This design was run with a modified .lib file in place of the original IHP SG13G2 PDK's. Gate delays, capacitances and power were changed (see the excerpt below), so these are not the results of the original IHP SG13G2. The PDK's .lef, .gds and wire RC files are unchanged.

## src/rtl/rot_cmd_feeder.sv

```systemverilog
// rot_cmd_feeder: buffers rotate commands in a small FIFO, issues them one at
// a time to an external 32-bit right barrel rotator, captures the rotator's
// output one cycle later and presents it on a valid/ready result port.
// Left rotates are turned into the equivalent right-rotate amount at pop time.
module rot_cmd_feeder #(
    parameter int DEPTH = 4,
    parameter int TAG_W = 4
) (
    input  logic                       clk_i,
    input  logic                       rst_i,
    input  logic                       cmd_valid_i,
    output logic                       cmd_ready_o,
    input  logic [31:0]                cmd_data_i,
    input  logic [4:0]                 cmd_amt_i,
    input  logic                       cmd_left_i,
    input  logic [TAG_W-1:0]           cmd_tag_i,
    output logic [31:0]                rot_a_o,
    output logic [4:0]                 rot_amt_o,
    input  logic [31:0]                rot_y_i,
    output logic                       res_valid_o,
    input  logic                       res_ready_i,
    output logic [31:0]                res_data_o,
    output logic [TAG_W-1:0]           res_tag_o,
    output logic                       busy_o,
    output logic [$clog2(DEPTH):0]     level_o
);
    localparam int PTR_W = $clog2(DEPTH);
    localparam int LVL_W = PTR_W + 1;

    typedef enum logic [1:0] {
        IDLE  = 2'd0,
        ISSUE = 2'd1,
        RESP  = 2'd2
    } state_t;

    // Command storage (raw amount and direction; mapping happens at pop)
    logic [31:0]      data_mem_q [DEPTH];
    logic [4:0]       amt_mem_q  [DEPTH];
    logic             left_mem_q [DEPTH];
    logic [TAG_W-1:0] tag_mem_q  [DEPTH];

    logic [PTR_W-1:0] wr_ptr_q, wr_ptr_d;
    logic [PTR_W-1:0] rd_ptr_q, rd_ptr_d;
    logic [LVL_W-1:0] level_q, level_d;

    state_t           state_q, state_d;
    logic [31:0]      rot_a_q, rot_a_d;
    logic [4:0]       rot_amt_q, rot_amt_d;
    logic [TAG_W-1:0] tag_q, tag_d;
    logic [31:0]      res_data_q, res_data_d;
    logic [TAG_W-1:0] res_tag_q, res_tag_d;
    logic             res_valid_q, res_valid_d;

    logic             push_s;
    logic             pop_s;
    logic [4:0]       head_amt_s;
    logic             head_left_s;
    logic [5:0]       left_amt_s;
    logic [4:0]       mapped_amt_s;

    assign cmd_ready_o  = (level_q != LVL_W'(DEPTH));
    assign push_s       = cmd_valid_i && cmd_ready_o;

    // A left rotate by n equals a right rotate by (32 - n) mod 32; n = 0 stays 0.
    assign head_amt_s   = amt_mem_q[rd_ptr_q];
    assign head_left_s  = left_mem_q[rd_ptr_q];
    assign left_amt_s   = 6'd32 - {1'b0, head_amt_s};
    assign mapped_amt_s = head_left_s ? left_amt_s[4:0] : head_amt_s;

    // FIFO storage write; entries need no reset since level gates every read
    always_ff @(posedge clk_i) begin
        if (push_s) begin
            data_mem_q[wr_ptr_q] <= cmd_data_i;
            amt_mem_q[wr_ptr_q]  <= cmd_amt_i;
            left_mem_q[wr_ptr_q] <= cmd_left_i;
            tag_mem_q[wr_ptr_q]  <= cmd_tag_i;
        end
    end

    // FIFO pointer and occupancy next-state; pointers wrap naturally (DEPTH is 2^n)
    always_comb begin
        wr_ptr_d = wr_ptr_q;
        rd_ptr_d = rd_ptr_q;
        level_d  = level_q;
        if (push_s) begin
            wr_ptr_d = wr_ptr_q + PTR_W'(1);
        end else begin
            wr_ptr_d = wr_ptr_q;
        end
        if (pop_s) begin
            rd_ptr_d = rd_ptr_q + PTR_W'(1);
        end else begin
            rd_ptr_d = rd_ptr_q;
        end
        case ({push_s, pop_s})
            2'b10:   level_d = level_q + LVL_W'(1);
            2'b01:   level_d = level_q - LVL_W'(1);
            default: level_d = level_q;
        endcase
    end

    // Issue FSM next-state: pop in IDLE, capture rotator output in ISSUE, hold in RESP
    always_comb begin
        state_d     = state_q;
        rot_a_d     = rot_a_q;
        rot_amt_d   = rot_amt_q;
        tag_d       = tag_q;
        res_data_d  = res_data_q;
        res_tag_d   = res_tag_q;
        res_valid_d = res_valid_q;
        pop_s       = 1'b0;
        case (state_q)
            IDLE: begin
                if (level_q != {LVL_W{1'b0}}) begin
                    pop_s     = 1'b1;
                    rot_a_d   = data_mem_q[rd_ptr_q];
                    rot_amt_d = mapped_amt_s;
                    tag_d     = tag_mem_q[rd_ptr_q];
                    state_d   = ISSUE;
                end else begin
                    state_d   = IDLE;
                end
            end
            ISSUE: begin
                // Rotator latched our operands at the mid-cycle negedge
                res_data_d  = rot_y_i;
                res_tag_d   = tag_q;
                res_valid_d = 1'b1;
                state_d     = RESP;
            end
            RESP: begin
                if (res_ready_i) begin
                    res_valid_d = 1'b0;
                    state_d     = IDLE;
                end else begin
                    state_d     = RESP;
                end
            end
            default: begin
                res_valid_d = 1'b0;
                state_d     = IDLE;
            end
        endcase
    end

    // State, pointer and output registers with synchronous reset
    always_ff @(posedge clk_i) begin
        if (rst_i) begin
            wr_ptr_q    <= {PTR_W{1'b0}};
            rd_ptr_q    <= {PTR_W{1'b0}};
            level_q     <= {LVL_W{1'b0}};
            state_q     <= IDLE;
            rot_a_q     <= 32'd0;
            rot_amt_q   <= 5'd0;
            tag_q       <= {TAG_W{1'b0}};
            res_data_q  <= 32'd0;
            res_tag_q   <= {TAG_W{1'b0}};
            res_valid_q <= 1'b0;
        end else begin
            wr_ptr_q    <= wr_ptr_d;
            rd_ptr_q    <= rd_ptr_d;
            level_q     <= level_d;
            state_q     <= state_d;
            rot_a_q     <= rot_a_d;
            rot_amt_q   <= rot_amt_d;
            tag_q       <= tag_d;
            res_data_q  <= res_data_d;
            res_tag_q   <= res_tag_d;
            res_valid_q <= res_valid_d;
        end
    end

    assign rot_a_o     = rot_a_q;
    assign rot_amt_o   = rot_amt_q;
    assign res_valid_o = res_valid_q;
    assign res_data_o  = res_data_q;
    assign res_tag_o   = res_tag_q;
    assign level_o     = level_q;
    assign busy_o      = (state_q != IDLE) || (level_q != {LVL_W{1'b0}});

endmodule

```

## config.mk

```make
export PLATFORM = ihp-sg13g2
export DESIGN_NAME = rot_cmd_feeder
export DESIGN_NICKNAME = d
export VERILOG_FILES = /design/src/rtl/rot_cmd_feeder.sv
export SDC_FILE = /design/constraint.sdc
export NUM_CORES = 1
export LEC_CHECK = 0
export ABC_CLOCK_PERIOD_IN_PS = 800
export BUFFER_PORTS_ARGS = -buffer_cell sg13g2_buf_2
export CAP_MARGIN = 30
export CORE_UTILIZATION = 52
export CTS_BUF_LIST = sg13g2_buf_8 sg13g2_buf_16
export DETAILED_ROUTE_END_ITERATION = 8
export LIB_FILES = /design/modified/sg13g2_stdcell_typ_1p20V_25C.lib
export MAX_ROUTING_LAYER = Metal4
export PLACE_DENSITY = 0.76
export SLEW_MARGIN = 30
export SYNTH_ARGS = -nofsm -noshare
export SYNTH_HDL_FRONTEND = slang
export SYNTH_SLANG_ARGS = --single-unit
```

## constraint.sdc

```tcl
create_clock -name clk_i -period 0.8 [get_ports clk_i]
set_input_delay 0.12 -clock clk_i [delete_from_list [all_inputs] [get_ports clk_i]]
set_output_delay 0.12 -clock clk_i [all_outputs]
set_load 0.03 [all_outputs]
```

## ihp-sg13g2_excerpts/config.mk

```make
# From ihp-sg13g2/config.mk (excerpt)
# The design's config.mk overrides what is set with ?=.
export DONT_USE_CELLS += \
sg13g2_lgcp_1 \
sg13g2_sighold \
sg13g2_slgcp_1 \
sg13g2_dfrbp_2
export IO_PLACER_V ?= Metal2
export IO_PLACER_H ?= Metal3
export MIN_ROUTING_LAYER    ?= Metal2
export MAX_ROUTING_LAYER    ?= Metal5
```

## ihp-sg13g2_excerpts/tech.lef

```lef
# From ihp-sg13g2/lef/sg13g2_tech.lef (excerpt)
LAYER Metal2
  TYPE ROUTING ;
  DIRECTION VERTICAL ;
  PITCH 0.48 ;
  WIDTH 0.20 ;
END Metal2
LAYER Metal3
  TYPE ROUTING ;
  DIRECTION HORIZONTAL ;
  PITCH 0.42 ;
  WIDTH 0.20 ;
END Metal3
LAYER Metal4
  TYPE ROUTING ;
  DIRECTION VERTICAL ;
  PITCH 0.48 ;
  WIDTH 0.20 ;
END Metal4
LAYER Metal5
  TYPE ROUTING ;
  DIRECTION HORIZONTAL ;
  PITCH 0.42 ;
  WIDTH 0.20 ;
END Metal5
# From ihp-sg13g2/lef/sg13g2_stdcell.lef (excerpt)
SITE CoreSite
  CLASS CORE ;
  SIZE 0.48 BY 3.78 ;
END CoreSite
```

## ihp-sg13g2_excerpts/setRC.tcl

```tcl
# From ihp-sg13g2/setRC.tcl (excerpt)
# Resistance in kohm and capacitance in pF, per um of wire. Final timing uses extracted values instead.
set_layer_rc -layer Metal2 -resistance 2.53519E-03 -capacitance 1.69121E-04
set_layer_rc -layer Metal3 -resistance 1.54329E-03 -capacitance 1.82832E-04
set_layer_rc -layer Metal4 -resistance 6.31424E-04 -capacitance 1.66454E-04
set_layer_rc -layer Metal5 -resistance 6.84051E-04 -capacitance 8.57431E-05
set_wire_rc -signal -resistance 2.07259E-03 -capacitance 1.73072E-04
set_wire_rc -clock -resistance 2.48603E-03 -capacitance 1.44812E-04
```

## ihp-sg13g2_excerpts/modified/cells.lib

```liberty
/* modified .lib (not the original values) */
/* Excerpt of the modified library that the flow read. It holds, for a selection of cell families,
   the type with the most total area after synthesis (run 1). Some cells of the worst setup path
   after synthesis (run 1) are included. Some of that path's arcs have their delay table, with only
   the index points near the path's slews and loads. Where several tables fit an arc's edges, the
   slowest sets its delay; tables that set no delay on this path are left out. The other tables are
   samples, cut to their first index points. Everything else is left out. */
/* /design/modified/sg13g2_stdcell_typ_1p20V_25C.lib (modified) */
library (sg13g2_stdcell_typ_1p20V_25C) {
  delay_model : table_lookup;
  capacitive_load_unit (1,pf);
  leakage_power_unit : "1pW";
  time_unit : "1ns";
  voltage_unit : "1V";
  nom_voltage : 1.2;
  power_lut_template (POWER_7x7ds1) {
    variable_1 : input_transition_time;
    variable_2 : total_output_net_capacitance;
  }
  lu_table_template (TIMING_DELAY_7x7ds1) {
    variable_1 : input_net_transition;
    variable_2 : total_output_net_capacitance;
  }
  power_lut_template (passive_POWER_7x1ds1) {
    variable_1 : input_transition_time;
  }
  cell (sg13g2_a21oi_1) {
    area : 9.072;
    cell_leakage_power : 69.831;
    pin (Y) {
      direction : "output";
      function : "!((A1*A2)+B1)";
      max_capacitance : 0.3;
    }
    pin (A1) {
      direction : "input";
      capacitance : 0.00265225;
      rise_capacitance : 0.00262761;
      fall_capacitance : 0.00267689;
    }
    pin (A2) {
      direction : "input";
      capacitance : 0.00268355;
      rise_capacitance : 0.00272432;
      fall_capacitance : 0.00264278;
    }
    pin (B1) {
      direction : "input";
      capacitance : 0.0025329;
      rise_capacitance : 0.00259494;
      fall_capacitance : 0.00247086;
    }
  }
  cell (sg13g2_a21oi_2) {
    area : 14.5152;
    pin (Y) {
      direction : "output";
      function : "!((A1*A2)+B1)";
      max_capacitance : 0.6;
      timing () {
        related_pin : "A2";
        timing_sense : negative_unate;
        timing_type : combinational;
        cell_rise (TIMING_DELAY_7x7ds1) {
          index_1 ("0.0186, 0.0966");
          index_2 ("0.001, 0.0468");
          values ( \
            "0.044366, 0.161579", \
            "0.0683373, 0.190405" \
          );
        }
      }
    }
    pin (A1) {
      direction : "input";
      capacitance : 0.00511548;
      rise_capacitance : 0.00506714;
      fall_capacitance : 0.0051638;
    }
    pin (A2) {
      direction : "input";
      capacitance : 0.00535065;
      rise_capacitance : 0.0054308;
      fall_capacitance : 0.0052705;
    }
    pin (B1) {
      direction : "input";
      capacitance : 0.0049633;
      rise_capacitance : 0.00508785;
      fall_capacitance : 0.00483873;
    }
  }
  cell (sg13g2_and3_1) {
    area : 12.7008;
    cell_leakage_power : 73.331;
    pin (X) {
      direction : "output";
      function : "(A*B*C)";
      max_capacitance : 0.3;
      timing () {
        related_pin : "A";
        timing_sense : positive_unate;
        timing_type : combinational;
        cell_rise (TIMING_DELAY_7x7ds1) {
          index_1 ("0.0186, 0.0966");
          index_2 ("0.001, 0.0234");
          values ( \
            "0.0620313, 0.114201", \
            "0.083973, 0.136494" \
          );
        }
      }
    }
    pin (A) {
      direction : "input";
      capacitance : 0.00169893;
      rise_capacitance : 0.00169416;
      fall_capacitance : 0.0017037;
    }
    pin (B) {
      direction : "input";
      capacitance : 0.00168465;
      rise_capacitance : 0.00171288;
      fall_capacitance : 0.00165643;
    }
    pin (C) {
      direction : "input";
      capacitance : 0.00169006;
      rise_capacitance : 0.00172633;
      fall_capacitance : 0.00165379;
    }
  }
  cell (sg13g2_buf_16) {
    area : 45.36;
    cell_leakage_power : 1191.44;
    pin (X) {
      direction : "output";
      function : "A";
      max_capacitance : 4.8;
    }
    pin (A) {
      direction : "input";
      capacitance : 0.0158564;
      rise_capacitance : 0.0161223;
      fall_capacitance : 0.0155905;
    }
  }
  cell (sg13g2_buf_8) {
    area : 23.5872;
    pin (X) {
      direction : "output";
      function : "A";
      max_capacitance : 2.4;
      timing () {
        related_pin : "A";
        timing_sense : positive_unate;
        timing_type : combinational;
        cell_rise (TIMING_DELAY_7x7ds1) {
          index_1 ("0.0186, 0.0966, 0.174");
          index_2 ("0.001, 0.1872");
          values ( \
            "0.0435789, 0.100395", \
            "0.0730692, 0.130802", \
            "0.0922553, 0.15152" \
          );
        }
      }
    }
    pin (A) {
      direction : "input";
      capacitance : 0.00796618;
      rise_capacitance : 0.00809923;
      fall_capacitance : 0.00783313;
    }
  }
  cell (sg13g2_dfrbpq_1) {
    area : 48.9888;
    cell_leakage_power : 250.153;
    pin (Q) {
      direction : "output";
      function : "IQ";
      max_capacitance : 0.3;
      timing () {
        related_pin : "CLK";
        timing_sense : non_unate;
        timing_type : rising_edge;
        cell_rise (TIMING_DELAY_7x7ds1) {
          index_1 ("0.0186, 0.0966");
          index_2 ("0.001, 0.0234, 0.039");
          values ( \
            "0.101603, 0.144011, 0.172167", \
            "0.126024, 0.168806, 0.197037" \
          );
        }
      }
    }
    pin (CLK) {
      direction : "input";
      capacitance : 0.00229883;
      rise_capacitance : 0.00246456;
      fall_capacitance : 0.00210549;
      internal_power () {
        rise_power (passive_POWER_7x1ds1) {
          index_1 ("0.0186, 0.0966, 0.174");
          values ( \
            "0.00673855, 0.0065029, 0.00651901" \
          );
        }
      }
    }
    pin (D) {
      direction : "input";
      capacitance : 0.00117828;
      rise_capacitance : 0.00116991;
      fall_capacitance : 0.00118667;
    }
    pin (RESET_B) {
      direction : "input";
      capacitance : 0.00422193;
      rise_capacitance : 0.00423017;
      fall_capacitance : 0.00421506;
    }
    ff (IQ,IQN) {
      clear : "RESET_B'";
      clocked_on : "CLK";
      next_state : "D";
    }
  }
  cell (sg13g2_inv_1) {
    area : 5.4432;
    cell_leakage_power : 38.432;
    pin (Y) {
      direction : "output";
      function : "!(A)";
      max_capacitance : 0.3;
      timing () {
        related_pin : "A";
        timing_sense : negative_unate;
        timing_type : combinational;
        cell_rise (TIMING_DELAY_7x7ds1) {
          index_1 ("0.0186, 0.0966, 0.174");
          index_2 ("0.001, 0.0234, 0.039");
          values ( \
            "0.0158348, 0.0653706, 0.0986655", \
            "0.0306717, 0.0980818, 0.132703", \
            "0.0380837, 0.123993, 0.162652" \
          );
        }
      }
    }
    pin (A) {
      direction : "input";
      capacitance : 0.00229396;
      rise_capacitance : 0.00233536;
      fall_capacitance : 0.00225257;
    }
  }
  cell (sg13g2_mux2_1) {
    area : 18.144;
    cell_leakage_power : 133.023;
    pin (X) {
      direction : "output";
      function : "(!S*A0)+(S*A1)";
      max_capacitance : 0.3;
      timing () {
        related_pin : "S";
        timing_sense : negative_unate;
        timing_type : combinational;
        when : "(A0 * !A1)";
        cell_rise (TIMING_DELAY_7x7ds1) {
          index_1 ("0.0186, 0.0966, 0.174");
          index_2 ("0.001, 0.0234");
          values ( \
            "0.0658703, 0.105338", \
            "0.0848519, 0.124379", \
            "0.0966566, 0.136169" \
          );
        }
      }
      internal_power () {
        related_pin : "S";
        rise_power (POWER_7x7ds1) {
          index_1 ("0.0186, 0.0966, 0.174");
          index_2 ("0.001, 0.0234");
          values ( \
            "0.00544606, 0.00567442", \
            "0.00539126, 0.00560804", \
            "0.00537254, 0.00554684" \
          );
        }
      }
    }
    pin (A0) {
      direction : "input";
      capacitance : 0.00264152;
      rise_capacitance : 0.00268186;
      fall_capacitance : 0.00260118;
    }
    pin (A1) {
      direction : "input";
      capacitance : 0.00274038;
      rise_capacitance : 0.00278056;
      fall_capacitance : 0.0027002;
    }
    pin (S) {
      direction : "input";
      capacitance : 0.00479779;
      rise_capacitance : 0.00484176;
      fall_capacitance : 0.00475383;
    }
  }
  cell (sg13g2_nand2_1) {
    area : 7.2576;
    cell_leakage_power : 52.8096;
    pin (Y) {
      direction : "output";
      function : "!(A*B)";
      max_capacitance : 0.3;
      internal_power () {
        related_pin : "B";
        rise_power (POWER_7x7ds1) {
          index_1 ("0.0186, 0.0966, 0.174");
          index_2 ("0.001, 0.0234");
          values ( \
            "0.00107416, 0.00115541", \
            "0.000990158, 0.00108045", \
            "0.00105422, 0.00104649" \
          );
        }
      }
    }
    pin (A) {
      direction : "input";
      capacitance : 0.00202015;
      rise_capacitance : 0.00204935;
      fall_capacitance : 0.00199095;
    }
    pin (B) {
      direction : "input";
      capacitance : 0.00208468;
      rise_capacitance : 0.00216722;
      fall_capacitance : 0.00200214;
    }
  }
  cell (sg13g2_nand2_2) {
    area : 10.8864;
    pin (Y) {
      direction : "output";
      function : "!(A*B)";
      max_capacitance : 0.6;
      timing () {
        related_pin : "B";
        timing_sense : negative_unate;
        timing_type : combinational;
        cell_fall (TIMING_DELAY_7x7ds1) {
          index_1 ("0.0186, 0.0966");
          index_2 ("0.001, 0.0468");
          values ( \
            "0.0298504, 0.118535", \
            "0.0510464, 0.151436" \
          );
        }
      }
    }
    pin (A) {
      direction : "input";
      capacitance : 0.00391413;
      rise_capacitance : 0.00397895;
      fall_capacitance : 0.00384932;
    }
    pin (B) {
      direction : "input";
      capacitance : 0.00399919;
      rise_capacitance : 0.00416662;
      fall_capacitance : 0.00383176;
    }
  }
  cell (sg13g2_nor2_1) {
    area : 7.2576;
    cell_leakage_power : 54.7295;
    pin (Y) {
      direction : "output";
      function : "!(A+B)";
      max_capacitance : 0.3;
    }
    pin (A) {
      direction : "input";
      capacitance : 0.00279743;
      rise_capacitance : 0.00277121;
      fall_capacitance : 0.00282365;
    }
    pin (B) {
      direction : "input";
      capacitance : 0.00268554;
      rise_capacitance : 0.00275335;
      fall_capacitance : 0.00261771;
    }
  }
  cell (sg13g2_nor2_2) {
    area : 10.8864;
    pin (Y) {
      direction : "output";
      function : "!(A+B)";
      max_capacitance : 0.3;
      timing () {
        related_pin : "A";
        timing_sense : negative_unate;
        timing_type : combinational;
        cell_fall (TIMING_DELAY_7x7ds1) {
          index_1 ("0.0186, 0.0966");
          index_2 ("0.001, 0.0234");
          values ( \
            "0.01797, 0.0386208", \
            "0.0371563, 0.0698942" \
          );
        }
      }
    }
    pin (A) {
      direction : "input";
      capacitance : 0.00533905;
      rise_capacitance : 0.00529699;
      fall_capacitance : 0.00538112;
    }
    pin (B) {
      direction : "input";
      capacitance : 0.00515597;
      rise_capacitance : 0.00529103;
      fall_capacitance : 0.00502091;
    }
  }
  cell (sg13g2_o21ai_1) {
    area : 9.072;
    cell_leakage_power : 115.242;
    pin (Y) {
      direction : "output";
      function : "!((A1+A2)*B1)";
      max_capacitance : 0.3;
      timing () {
        related_pin : "A1";
        timing_sense : negative_unate;
        timing_type : combinational;
        cell_rise (TIMING_DELAY_7x7ds1) {
          index_1 ("0.0186, 0.0966, 0.174");
          index_2 ("0.001, 0.0234, 0.039");
          values ( \
            "0.0334207, 0.111813, 0.165492", \
            "0.0476741, 0.128016, 0.181836", \
            "0.056942, 0.141882, 0.1959" \
          );
        }
      }
    }
    pin (A1) {
      direction : "input";
      capacitance : 0.00343898;
      rise_capacitance : 0.00353346;
      fall_capacitance : 0.0033445;
    }
    pin (A2) {
      direction : "input";
      capacitance : 0.00340741;
      rise_capacitance : 0.00359809;
      fall_capacitance : 0.00321673;
    }
    pin (B1) {
      direction : "input";
      capacitance : 0.00327382;
      rise_capacitance : 0.00336561;
      fall_capacitance : 0.00318203;
    }
  }
  cell (sg13g2_or2_1) {
    area : 9.072;
    pin (X) {
      direction : "output";
      function : "(A+B)";
      max_capacitance : 0.3;
      timing () {
        related_pin : "B";
        timing_sense : positive_unate;
        timing_type : combinational;
        cell_fall (TIMING_DELAY_7x7ds1) {
          index_1 ("0.0186, 0.0966");
          index_2 ("0.001, 0.0234, 0.039");
          values ( \
            "0.0541903, 0.0950009, 0.11759", \
            "0.0743255, 0.115681, 0.138475" \
          );
        }
      }
    }
    pin (A) {
      direction : "input";
      capacitance : 0.00209844;
      rise_capacitance : 0.00209041;
      fall_capacitance : 0.00210646;
    }
    pin (B) {
      direction : "input";
      capacitance : 0.00195255;
      rise_capacitance : 0.00199662;
      fall_capacitance : 0.00190848;
    }
  }
  cell (sg13g2_or3_1) {
    area : 12.7008;
    cell_leakage_power : 128.019;
    pin (X) {
      direction : "output";
      function : "(A+B+C)";
      max_capacitance : 0.3;
    }
    pin (A) {
      direction : "input";
      capacitance : 0.0022051;
      rise_capacitance : 0.00221409;
      fall_capacitance : 0.00219611;
    }
    pin (B) {
      direction : "input";
      capacitance : 0.00214849;
      rise_capacitance : 0.00217972;
      fall_capacitance : 0.00211725;
    }
    pin (C) {
      direction : "input";
      capacitance : 0.00204262;
      rise_capacitance : 0.00212448;
      fall_capacitance : 0.00196076;
    }
  }
  cell (sg13g2_tiehi) {
    area : 7.2576;
    cell_leakage_power : 52.8402;
    pin (L_HI) {
      direction : "output";
      function : "1";
    }
  }
  cell (sg13g2_xnor2_1) {
    area : 14.5152;
    cell_leakage_power : 146.075;
    pin (Y) {
      direction : "output";
      function : "!(A^B)";
      max_capacitance : 0.3;
      timing () {
        related_pin : "A";
        timing_sense : non_unate;
        timing_type : combinational;
        cell_rise (TIMING_DELAY_7x7ds1) {
          index_1 ("0.0186, 0.0966");
          index_2 ("0.001, 0.0234");
          values ( \
            "0.0478686, 0.164045", \
            "0.0721053, 0.192353" \
          );
        }
      }
    }
    pin (A) {
      direction : "input";
      capacitance : 0.00404769;
      rise_capacitance : 0.00407159;
      fall_capacitance : 0.00402379;
    }
    pin (B) {
      direction : "input";
      capacitance : 0.00366358;
      rise_capacitance : 0.00367892;
      fall_capacitance : 0.00364825;
    }
  }
}
```

Results with the modified .lib:
Use of the excerpt's cells after synthesis (run 1):

Instances and area
* dfrbpq_1: number 257, area 12590.1 um^2
* mux2_1: number 168, area 3048.2 um^2
* nand2_1: number 153, area 1110.4 um^2
* a21oi_1: number 81, area 734.8 um^2
* buf_16: number 12, area 544.3 um^2
* buf_8: number 10, area 235.9 um^2
* nor2_1: number 10, area 72.6 um^2
* o21ai_1: number 7, area 63.5 um^2
* xnor2_1: number 4, area 58.1 um^2
* nor2_2: number 3, area 32.7 um^2
* and3_1: number 2, area 25.4 um^2
* or3_1: number 2, area 25.4 um^2
* inv_1: number 3, area 16.3 um^2
* a21oi_2: number 1, area 14.5 um^2
* nand2_2: number 1, area 10.9 um^2
* or2_1: number 1, area 9.1 um^2
* tiehi: number 1, area 7.3 um^2
* types not in the excerpt (13): number 101, area 2195.4 um^2
* total: number 817, area 20794.8 um^2

Worst setup path after synthesis (run 1), arc by arc:

Ideal clock, no wire load.

* path kind: reg2reg
* clock arrival at the launching flip-flop: 0.0000 ns

Arcs
* dfrbpq_1: pins CLK to Q, edge in and out rise to rise, input slew 0.0000 ns, output load 0.0381 pF, cell delay 0.1646 ns, output arrival 0.1646 ns
* buf_8: pins A to X, edge in and out rise to rise, input slew 0.1053 ns, output load 0.0232 pF, cell delay 0.0821 ns, output arrival 0.2467 ns
* nor2_2: pins A to Y, edge in and out rise to fall, input slew 0.0226 ns, output load 0.0073 pF, cell delay 0.0249 ns, output arrival 0.2717 ns
* a21oi_2: pins A2 to Y, edge in and out fall to rise, input slew 0.0282 ns, output load 0.0199 pF, cell delay 0.0959 ns, output arrival 0.3676 ns
* nand2_2: pins B to Y, edge in and out rise to fall, input slew 0.0936 ns, output load 0.0039 pF, cell delay 0.0566 ns, output arrival 0.4241 ns
* or2_1: pins B to X, edge in and out fall to fall, input slew 0.0289 ns, output load 0.0078 pF, cell delay 0.0693 ns, output arrival 0.4934 ns
* buf_8: pins A to X, edge in and out fall to fall, input slew 0.0265 ns, output load 0.0766 pF, cell delay 0.0729 ns, output arrival 0.5664 ns
* buf_16: pins A to X, edge in and out fall to fall, input slew 0.0343 ns, output load 0.0475 pF, cell delay 0.0615 ns, output arrival 0.6279 ns
* mux2_1: pins S to X, edge in and out fall to rise, input slew 0.0198 ns, output load 0.0012 pF, cell delay 0.0664 ns, output arrival 0.6943 ns

* data arrival time: 0.6943 ns
* required time: 0.7260 ns
* path slack: 0.0317 ns

Results with the modified .lib:
==> results of run 1 <==
-- worst max-delay path by stage --
stage	from	endpoint	slack (ns)	cells after the start
detailed placement	cmd_valid_i	data_mem_q[3][21]$_DFFE_PP_	-0.03	7
global placement	cmd_valid_i	data_mem_q[3][17]$_DFFE_PP_	0.009	7
CTS	level_o[0]$_SDFFE_PP0P_	data_mem_q[3][16]$_DFFE_PP_	0.004	6
global route	level_o[0]$_SDFFE_PP0P_	data_mem_q[3][8]$_DFFE_PP_	-0.02	6
finish	level_o[0]$_SDFFE_PP0P_	data_mem_q[3][8]$_DFFE_PP_	0.05	6
floorplan	level_o[0]$_SDFFE_PP0P_	data_mem_q[1][0]$_DFFE_PP_	0.03	8
-- metrics by stage --
stage	setup TNS, ns	std cells
6_report	0	1323
5_1_grt	-0.0521	1323
4_1_cts	0	1321
3_5_place_dp	-0.368	1267
3_3_place_gp	0	1267
2_1_floorplan	0	1073
-- registers in the layout (all words and copies together), names as in the netlist, 3 cells and up, named ones only --
| signal | count |
|---|---|
| res_tag_o | 4 |
| res_data_o | 32 |
| amt_mem_q | 20 |
| level_o | 3 |
| tag_q | 4 |
| data_mem_q | 128 |
| tag_mem_q | 16 |
| left_mem_q | 4 |
| rot_a_o | 32 |
| rot_amt_o | 5 |
-- logic make-up after synthesis --
kind of cell | Yosys count | share of synthesized area (%)
multiplexers | 210 | 22.4
buffers and inverters | 65 | 5.64
AND/OR/NAND/NOR | 187 | 6.96
XOR/XNOR | 8 | 0.558
flip-flops | 257 | 60.5
other | 1 | 0.0349
AO/OA/AOI/OAI | 89 | 3.91
-- worst min-delay path: cells and delay by family --
kind | cells | cell delay, ns
buf+inv | 1 | 0.04
compound gates | 1 | 0.04
simple gates | 1 | 0.03
-- per-layer routing --
metal	vias to the layer above	routed length, um
Metal2	3095	18900
Metal3	21	16300
Metal5	-	0
Metal4	0	64
Metal1	3866	-
-- what timing repair did --
item,CTS,global route
setup endpoints to repair,33,113
setup buffers,3,2
gates cloned,0,0
pin swaps,2,4
gates resized for setup,0,25
-- cells in the mapped netlist (all sizes together) --
library cell | number | area share [%]
nor2b | 3 | 0.13
or2 | 1 | 0.044
mux4 | 42 | 7.7
nor3 | 4 | 0.24
a21oi | 82 | 3.6
nor4 | 1 | 0.052
inv | 3 | 0.079
xor2 | 4 | 0.28
tiehi | 1 | 0.035
nand2b | 4 | 0.20
nor2 | 13 | 0.51
or3 | 2 | 0.12
and3 | 2 | 0.12
nand2 | 154 | 5.4
nand3b | 1 | 0.061
mux2 | 168 | 15
nand3 | 2 | 0.087
buf | 62 | 5.6
xnor2 | 4 | 0.28
dfrbpq | 257 | 61
o21ai | 7 | 0.31
-- cell type report --
type / count / area [sq um]
clock buffer: 50 / 2070
fill: 1720 / 13000
timing repair buffer: 261 / 2680
inverter: 3 / 16.3
tie: 257 / 1870
sequential: 257 / 12600
clock inverter: 1 / 5.44
multi-input combinational: 494 / 7060
-- report_power, final --
part	switching [W]	internal, W
combinational	0.00413	0.00314
clock	0.00352	0.00644
sequential	0.00115	0.0134
total	0.00880	0.0230
==> metrics, run 1 <==
Worst-path clk slew 0.02 ns; delay-heaviest family, CP buffers and inverters; worst skew pair latency 0.22 ns; H-tree Lvls 3; antenna violations before repair 0; # DRC 0; CTS Hold Bufs 0; Metal3 Use GR 14.0%; slowest stage delay, CP 0.13 ns; R2R Setup Slk 0.05 ns; unique cell type count in the Yosys netlist 30; FP Rows 52; I/O pin count 157; Critical-path top delay cell dfrbpq_2; crit path time final around 0.75 ns; maximum clock frequency 1330 MHz; RSZ-0062 raised after global routing yes; CTS root buf buf_8; final core occ 67.0%; max-fanout violation count 0; Top Usage Layer GRT Metal2; Netlist Area Pre-Place 20800 sq um; CP Max Fanout 8; P per Cell Area ~1200 nW/um^2; Die X 235 um; Die Ht 235 um; Crit. End Element register; Crit path buffers/inverters 2; post-route clock period utilization a little over nine tenths; Overflow after GRT 0; Final Power 0.0318 W; Worst Slack Setup Final between 0.04 and 0.05 ns; tap cells 0; ANT nets after route 0; PortBufs 156; Final nets 1394; synth warn 1; hold depth 3; share of cells above drive strength 1 21.2%; # clock sinks 257; Setup Crit Path Kind reg2reg; Final Hold Fails 0; via count around 7000; Area Overhead vs Synth 26.4%; GR Layer Usage Metal4 0%; sequential share of the synthesized area 60.5%; initial core utilization 53.0%; post-synthesis cell count 817; first-pass GRT wire length 54600 um; skew final 0.00792 ns; post-synthesis register bit count between 200 and 300; die area 55200 sq um; HPWL Detailed 27600 um; dpl ws -0.0277 ns; Slew Limit Fails 0; WHS Endpoint res_data_o[24]$_SDFFE_PP0P_; most common cell after layout, fill and taps aside tiehi; antenna cells 0; Core ar. 39200 sq um; largest net degree at the start of global routing 9; Peak supply drop 25.3 mV; Longest Clk Path Bufs 3; Final Cell Area approximately 26000 sq um; Via density 5.28; TritonCTS buffer count 42; Critical Path Start Type register; GPL Wtd Cong 0.610; Avg Cell Area, Syn 25.5 sq um; CTS tree built; Reg2Reg Depth 6; crit path cell chain nor2_2 -> a21oi_2 -> nand3_1 -> buf_4 -> buf_2 -> mux2_1; hold slack final about 0.033 ns; reg2reg end data_mem_q[3][8]$_DFFE_PP_; HP Start rot_y_i[24]; Final setup violation count 0; Leak 837 nW; Total Wirelength 35200 um; Critical Path AT 0.89 ns; All-Layer GR Usage 11.6%; Tightest Pin Transition 0.209 ns; CP Data Required Time 0.94 ns; Iter 0 DRT Violations roughly 240; most frequent cells in the layout tiehi, dfrbpq_1, buf_2; post-placement cell area between 20000 and 25000 sq um; Max-Cap Viols 0; vias in the first global route ~7900; wire length per cell 26.6 um; reg2reg start level_o[0]$_SDFFE_PP0P_; DR pass1 iterations 4; Metal2 Usage GRT around a fifth; status complete, no violations; Slew HR 91.7%; hold crit path type in2reg
Power figures use the tool's default switching activity.
==> run 2: changes to the inputs <==
- PLACE_DENSITY: 0.76 -> 0.89
Results with the modified .lib:
==> run 2 against run 1 <==
Effect of this change:
- wire length grew 5.8%
- setup slack gained 0.011 ns
- highest routed layer unchanged
- count of clock-buffer cells in the layout is the same
- core utilization shrank 0.26 points
- clock skew shrank 0.0016 ns
- maximum frequency grew 1.5%
- largest power group unchanged
- sequential cell count is the same
==> metrics, run 2 (same netlist as run 1, synthesis figures left out) <==
# DRC 0 (unchanged); CP Max Fanout 7 (-1); Final Power 0.0319 W (+0.35%); max-fanout violation count 0 (unchanged); tap cells 0 (unchanged); Final setup violation count 0 (unchanged); HP Start rst_i; Metal3 wire length 16400 um (+0.93%); Peak supply drop 21.8 mV (-14%); wire length per cell 28.3 um (+6.5%); Iter 0 DRT Violations 370 (+54%); TNS Setup 0 ns (unchanged); most common cell after layout, fill and taps aside tiehi; TritonCTS buffer count 42 (unchanged); vias in the first global route 7850 (-1.2%); multi-input logic area 7030 sq um (-0.31%); max reg flops 128 (unchanged); HPWL Detailed 28000 um (+1.3%); RSZ-0062 raised after global routing yes; Fillers 1667 (-3.1%); Setup Crit Path Kind reg2reg; Area Overhead vs Synth 25.9%; # clock sinks 257 (unchanged); GPL Wtd Cong 0.613 (+0.41%); Slew HR 92.1% (+0.40 points); maximum clock frequency 1350 MHz (+1.5%); post-route clock period utilization 92.5% (-1.4 points); die area 55200 sq um (unchanged); FP Rows 52 (unchanged); reg2reg end data_mem_q[2][19]$_DFFE_PP_; final core occ 66.7% (-0.26 points); wl on Metal2 20400 um (+8.0%); initial core utilization 53.0% (unchanged); Worst-path clk slew 0.02 ns (about the same); crit path time final 0.740 ns (-0.0111 ns); ANT nets after route 0 (unchanged); Reg2Reg Depth 6 (unchanged); Tightest Pin Transition 0.199 ns (-0.0100 ns); Largest Register data_mem_q; hold crit path type in2reg; FF+latch area 12600 sq um (about the same); Overflow after GRT 0 (unchanged); DR pass1 iterations 4 (unchanged); antenna cells 0 (unchanged); Via density 5.46 (+3.5%); Leak 853 nW (+1.9%); skew final 0.00635 ns (-0.00156 ns); post-placement cell area 24000 sq um (-0.17%); largest net degree at the start of global routing 9 (unchanged); P per Cell Area 1220 nW/um^2 (+0.75%); routed wl Metal4 432 um (+580%); Critical Path Start Type register; Die Ht 235 um (unchanged); PortBufs 156 (unchanged); hold depth 2 (-1); Max-Cap Viols 0 (unchanged); R2R Setup Slk 0.06 ns (about the same); antenna violations before repair 0 (unchanged); first-pass GRT wire length 57000 um (+4.2%); H-tree Lvls 3 (unchanged); Crit. End Element register; CP Data Required Time 0.94 ns (about the same); Slew Limit Fails 0 (unchanged); Final nets 1385 (-0.65%); Critical Path AT 0.88 ns (about the same); status complete, no violations; Core ar. 39200 sq um (unchanged); Total Wirelength 37200 um (+5.8%); Longest Clk Path Bufs 3 (unchanged); worst skew pair latency 0.22 ns (about the same); most frequent cells in the layout tiehi, dfrbpq_1, buf_2; CTS Hold Bufs 0 (unchanged); All-Layer GR Usage 12.2% (+0.64 points); I/O pin count 157 (unchanged); Final Hold Fails 0 (unchanged); CTS tree built; Die X 235 um (unchanged); via count 7176 (+2.8%); reg2reg start level_o[0]$_SDFFE_PP0P_; Final Cell Area 26200 sq um (-0.39%); CTS root buf buf_8; WHS Endpoint level_o[1]$_SDFFE_PP0P_; share of cells above drive strength 1 21.1% (-0.16 points)
run 2: worst max path at each step:
| stage | to | slack, ns | cells past startpoint | startpoint |
|---|---|---|---|---|
| finish | data_mem_q[2][19]$_DFFE_PP_ | 0.06 | 6 | level_o[0]$_SDFFE_PP0P_ |
| global route | rot_a_o[24]$_SDFFE_PP0P_ | -0.02 | 6 | state_q[1]$_SDFF_PP0_ |
| CTS | rot_a_o[24]$_SDFFE_PP0P_ | 0.02 | 6 | state_q[1]$_SDFF_PP0_ |
| detailed placement | data_mem_q[2][0]$_DFFE_PP_ | 0.01 | 7 | cmd_valid_i |
| global placement | data_mem_q[2][2]$_DFFE_PP_ | 0.03 | 7 | cmd_valid_i |
| floorplan | data_mem_q[1][0]$_DFFE_PP_ | 0.03 | 8 | level_o[0]$_SDFFE_PP0P_ |
run 2: final cells by class:
| cell class | instances | share of cell area, % |
|---|---|---|
| Sequential cell | 257 | 48.1 |
| Multi-Input combinational cell | 494 | 26.9 |
| Timing Repair Buffer | 252 | 9.93 |
| Clock buffer | 50 | 7.91 |
| Tie cell | 257 | 7.12 |
| Inverter | 3 | 0.0624 |
| Clock inverter | 1 | 0.0208 |
run 2: what timing repair did:
item                                    CTS  global route
endpoints found under the setup margin    0            68
resized for setup                         0            11
setup buffers                             0             5
run 2: metrics by stage:
stage | instances | hold slack (ns) | setup WS, ns
final | 1314 | 0.0218 | 0.0600
after global routing | 1314 | 0.00211 | -0.0154
after CTS | 1309 | 0.00566 | 0.0205
after detailed placement | 1258 | 0.187 | 0.0144
after global placement | 1258 | 0.185 | 0.0254
after floorplan | 1073 | 0.180 | 0.0317
run 2: per-layer routing:
metal / up-vias / GRT usage (%) / part of all wire, %
Metal5: - / - / 0
Metal4: 0 / 0 / 1.2
Metal3: 61 / 14.0 / 44
Metal2: 3260 / 22.1 / 55
Metal1: 3855 / - / -
run 2: worst max-delay path: stages, from the launching register on:
cell	delay, ns
dfrbpq_2	0.13
nor2_2	0.03
a21oi_2	0.09
nand3b_1	0.15
buf_4	0.10
buf_4	0.08
mux2_1	0.08
run 2: report_power, final:
| group | total [W] | internal, W | switching [W] |
|---|---|---|---|
| combinational | 0.00722 | 0.00306 | 0.00416 |
| clock | 0.0100 | 0.00644 | 0.00356 |
| sequential | 0.0147 | 0.0134 | 0.00127 |
==> run 3: changes to the inputs <==
- REMOVE_ABC_BUFFERS: not set -> 1
Results with the modified .lib:
==> run 3 against run 2 <==
Effect of this change:
- final cell count up 0.53%
- core utilization unchanged
- register-to-register slack about the same
- power up 0.15%
- critical path type unchanged
- sequential share of layout area about the same
- design area unchanged
- maximum frequency down 0.23%
- highest routed layer unchanged
- largest power group unchanged
- die area unchanged
- via count down 0.38%
- non-clock buffer count up 7
- sequential power about the same
==> metrics, run 3 (same netlist as run 1, synthesis figures left out) <==
# DRC 0 (unchanged); Leak 850 nW (-0.36%); Critical-path top delay cell dfrbpq_2; Max-Cap Viols 0 (unchanged); All-Layer GR Usage 12.1% (-0.14 points); status complete, no violations; Overflow after GRT 0 (unchanged); most frequent cells in the layout tiehi, dfrbpq_1, buf_2; post-placement cell area 24000 sq um (about the same); via count 7149 (-0.38%); initial core utilization 53.0% (unchanged); max-fanout violation count 0 (unchanged); crit path cell chain nor2_2 -> a21oi_2 -> nand2b_2 -> nor2_2 -> buf_8 -> buf_8 -> mux2_1; largest net degree at the start of global routing 9 (unchanged); Crit. End Element register; slowest stage delay, CP 0.13 ns (-0.02 ns); hold crit path type in2reg; Final nets 1392 (+0.51%); wire length per cell 27.7 um (-2.3%); Final Hold Fails 0 (unchanged); max reg flops 128 (unchanged); HPWL Detailed 27800 um (-0.70%); CTS root buf buf_8; Final setup violation count 0 (unchanged); RSZ-0062 raised after global routing no; CP Max Fanout 8 (+1); post-route clock period utilization 92.7% (+0.21 points); PortBufs 156 (unchanged); vias in the first global route 7959 (+1.4%); Critical Path AT 0.88 ns (about the same); first-pass GRT wire length 56700 um (-0.39%); antenna violations before repair 0 (unchanged); Total Wirelength 36600 um (-1.7%); I/O pin count 157 (unchanged); Tightest Pin Transition 0.195 ns (-0.00378 ns); crit path time final 0.742 ns (+0.00172 ns); CP Data Required Time 0.94 ns (about the same); Setup Crit Path Kind reg2reg; Die Ht 235 um (unchanged); Longest Clk Path Bufs 3 (unchanged); most common cell after layout, fill and taps aside tiehi; # clock sinks 257 (unchanged); TNS Setup 0 ns (unchanged); worst skew pair latency 0.22 ns (about the same); H-tree Lvls 3 (unchanged); Worst-path clk slew 0.02 ns (about the same); Slew Limit Fails 0 (unchanged); DR pass1 iterations 4 (unchanged); GPL Wtd Cong 0.609 (-0.64%); skew final 0.00572 ns (-0.000637 ns); Final Cell Area 26200 sq um (unchanged); FP Rows 52 (unchanged); Area Overhead vs Synth 25.9% (unchanged); tap cells 0 (unchanged); die area 55200 sq um (unchanged); share of cells above drive strength 1 20.9% (-0.19 points); P per Cell Area 1220 nW/um^2 (+0.15%); Slew HR 92.2% (+0.15 points); Die X 235 um (unchanged); Peak supply drop 22.5 mV (+2.9%); maximum clock frequency 1350 MHz (-0.23%); Iter 0 DRT Violations 291 (-21%); Core ar. 39200 sq um (unchanged); TritonCTS buffer count 42 (unchanged); Via density 5.41 (-0.90%); antenna cells 0 (unchanged); ANT nets after route 0 (unchanged); CTS tree built; Critical Path Start Type register; Largest Register data_mem_q
-- run 3: layer usage --
metal / part of all wire (%) / wire length (um) / up-vias / GRT usage [%]
Metal5: 0 / 0 / - / -
Metal4: 0.61 / 222 / 0 / 0.0472
Metal1: - / - / 3851 / -
Metal3: 45 / 16400 / 50 / 14.0
Metal2: 55 / 20000 / 3248 / 21.6
-- run 3: per-stage QoR --
step | util, % | power, W | cells | hold WS (ns) | setup WS, ns
detailed placement | 61.2 | 0.0218 | 1265 | 0.186 | 0.0168
finish | 66.7 | 0.0320 | 1321 | 0.0329 | 0.0583
floorplan | - | 0.0186 | 1011 | 0.157 | -0.943
global route | 66.7 | 0.0335 | 1321 | 0.00960 | 0.000242
CTS | 66.5 | 0.0320 | 1316 | 0.0109 | 0.00877
global placement | 61.2 | 0.0215 | 1265 | 0.185 | 0.0306
-- run 3: cell type report --
| class | instances | area [sq um] |
|---|---|---|
| Sequential cell | 257 | 12600 |
| Tie cell | 257 | 1870 |
| Timing Repair Buffer | 259 | 2600 |
| Clock buffer | 50 | 2070 |
| Clock inverter | 1 | 5.44 |
| Multi-Input combinational cell | 494 | 7030 |
| Fill cell | 1689 | 13100 |
| Inverter | 3 | 16.3 |
-- run 3: worst max-delay path, delay by kind of cell, from the launching register on --
family | cells | cell delay [ns]
muxes | 1 | 0.09
DFF | 1 | 0.13
and+or+nand+nor | 3 | 0.18
buffers and inverters | 2 | 0.15
AOI/OAI and AO/OA | 1 | 0.10
-- run 3: path summary, 6_finish.rpt --
kind / to / slack (ns) / cells past startpoint / from
max: data_mem_q[0][17]$_DFFE_PP_ / 0.06 / 7 / level_o[0]$_SDFFE_PP0P_
min: res_data_o[10]$_SDFFE_PP0P_ / 0.03 / 3 / rot_y_i[10]
max reg2reg: data_mem_q[0][17]$_DFFE_PP_ / 0.06 / 7 / level_o[0]$_SDFFE_PP0P_
min reg2reg: data_mem_q[0][27]$_DFFE_PP_ / 0.19 / 1 / data_mem_q[0][27]$_DFFE_PP_
-- run 3: where the power goes --
part	internal, W	switching [W]
Sequential	0.0134	0.00123
Combinational	0.00309	0.00418
Clock	0.00644	0.00358
Total	0.0230	0.00900
-- run 3: timing repair --
item | in CTS | in global routing
setup buffers | 0 | 5
hold buffers | 0 | 0
setup endpoints to repair | 0 | 162
gates resized for setup | 0 | 19
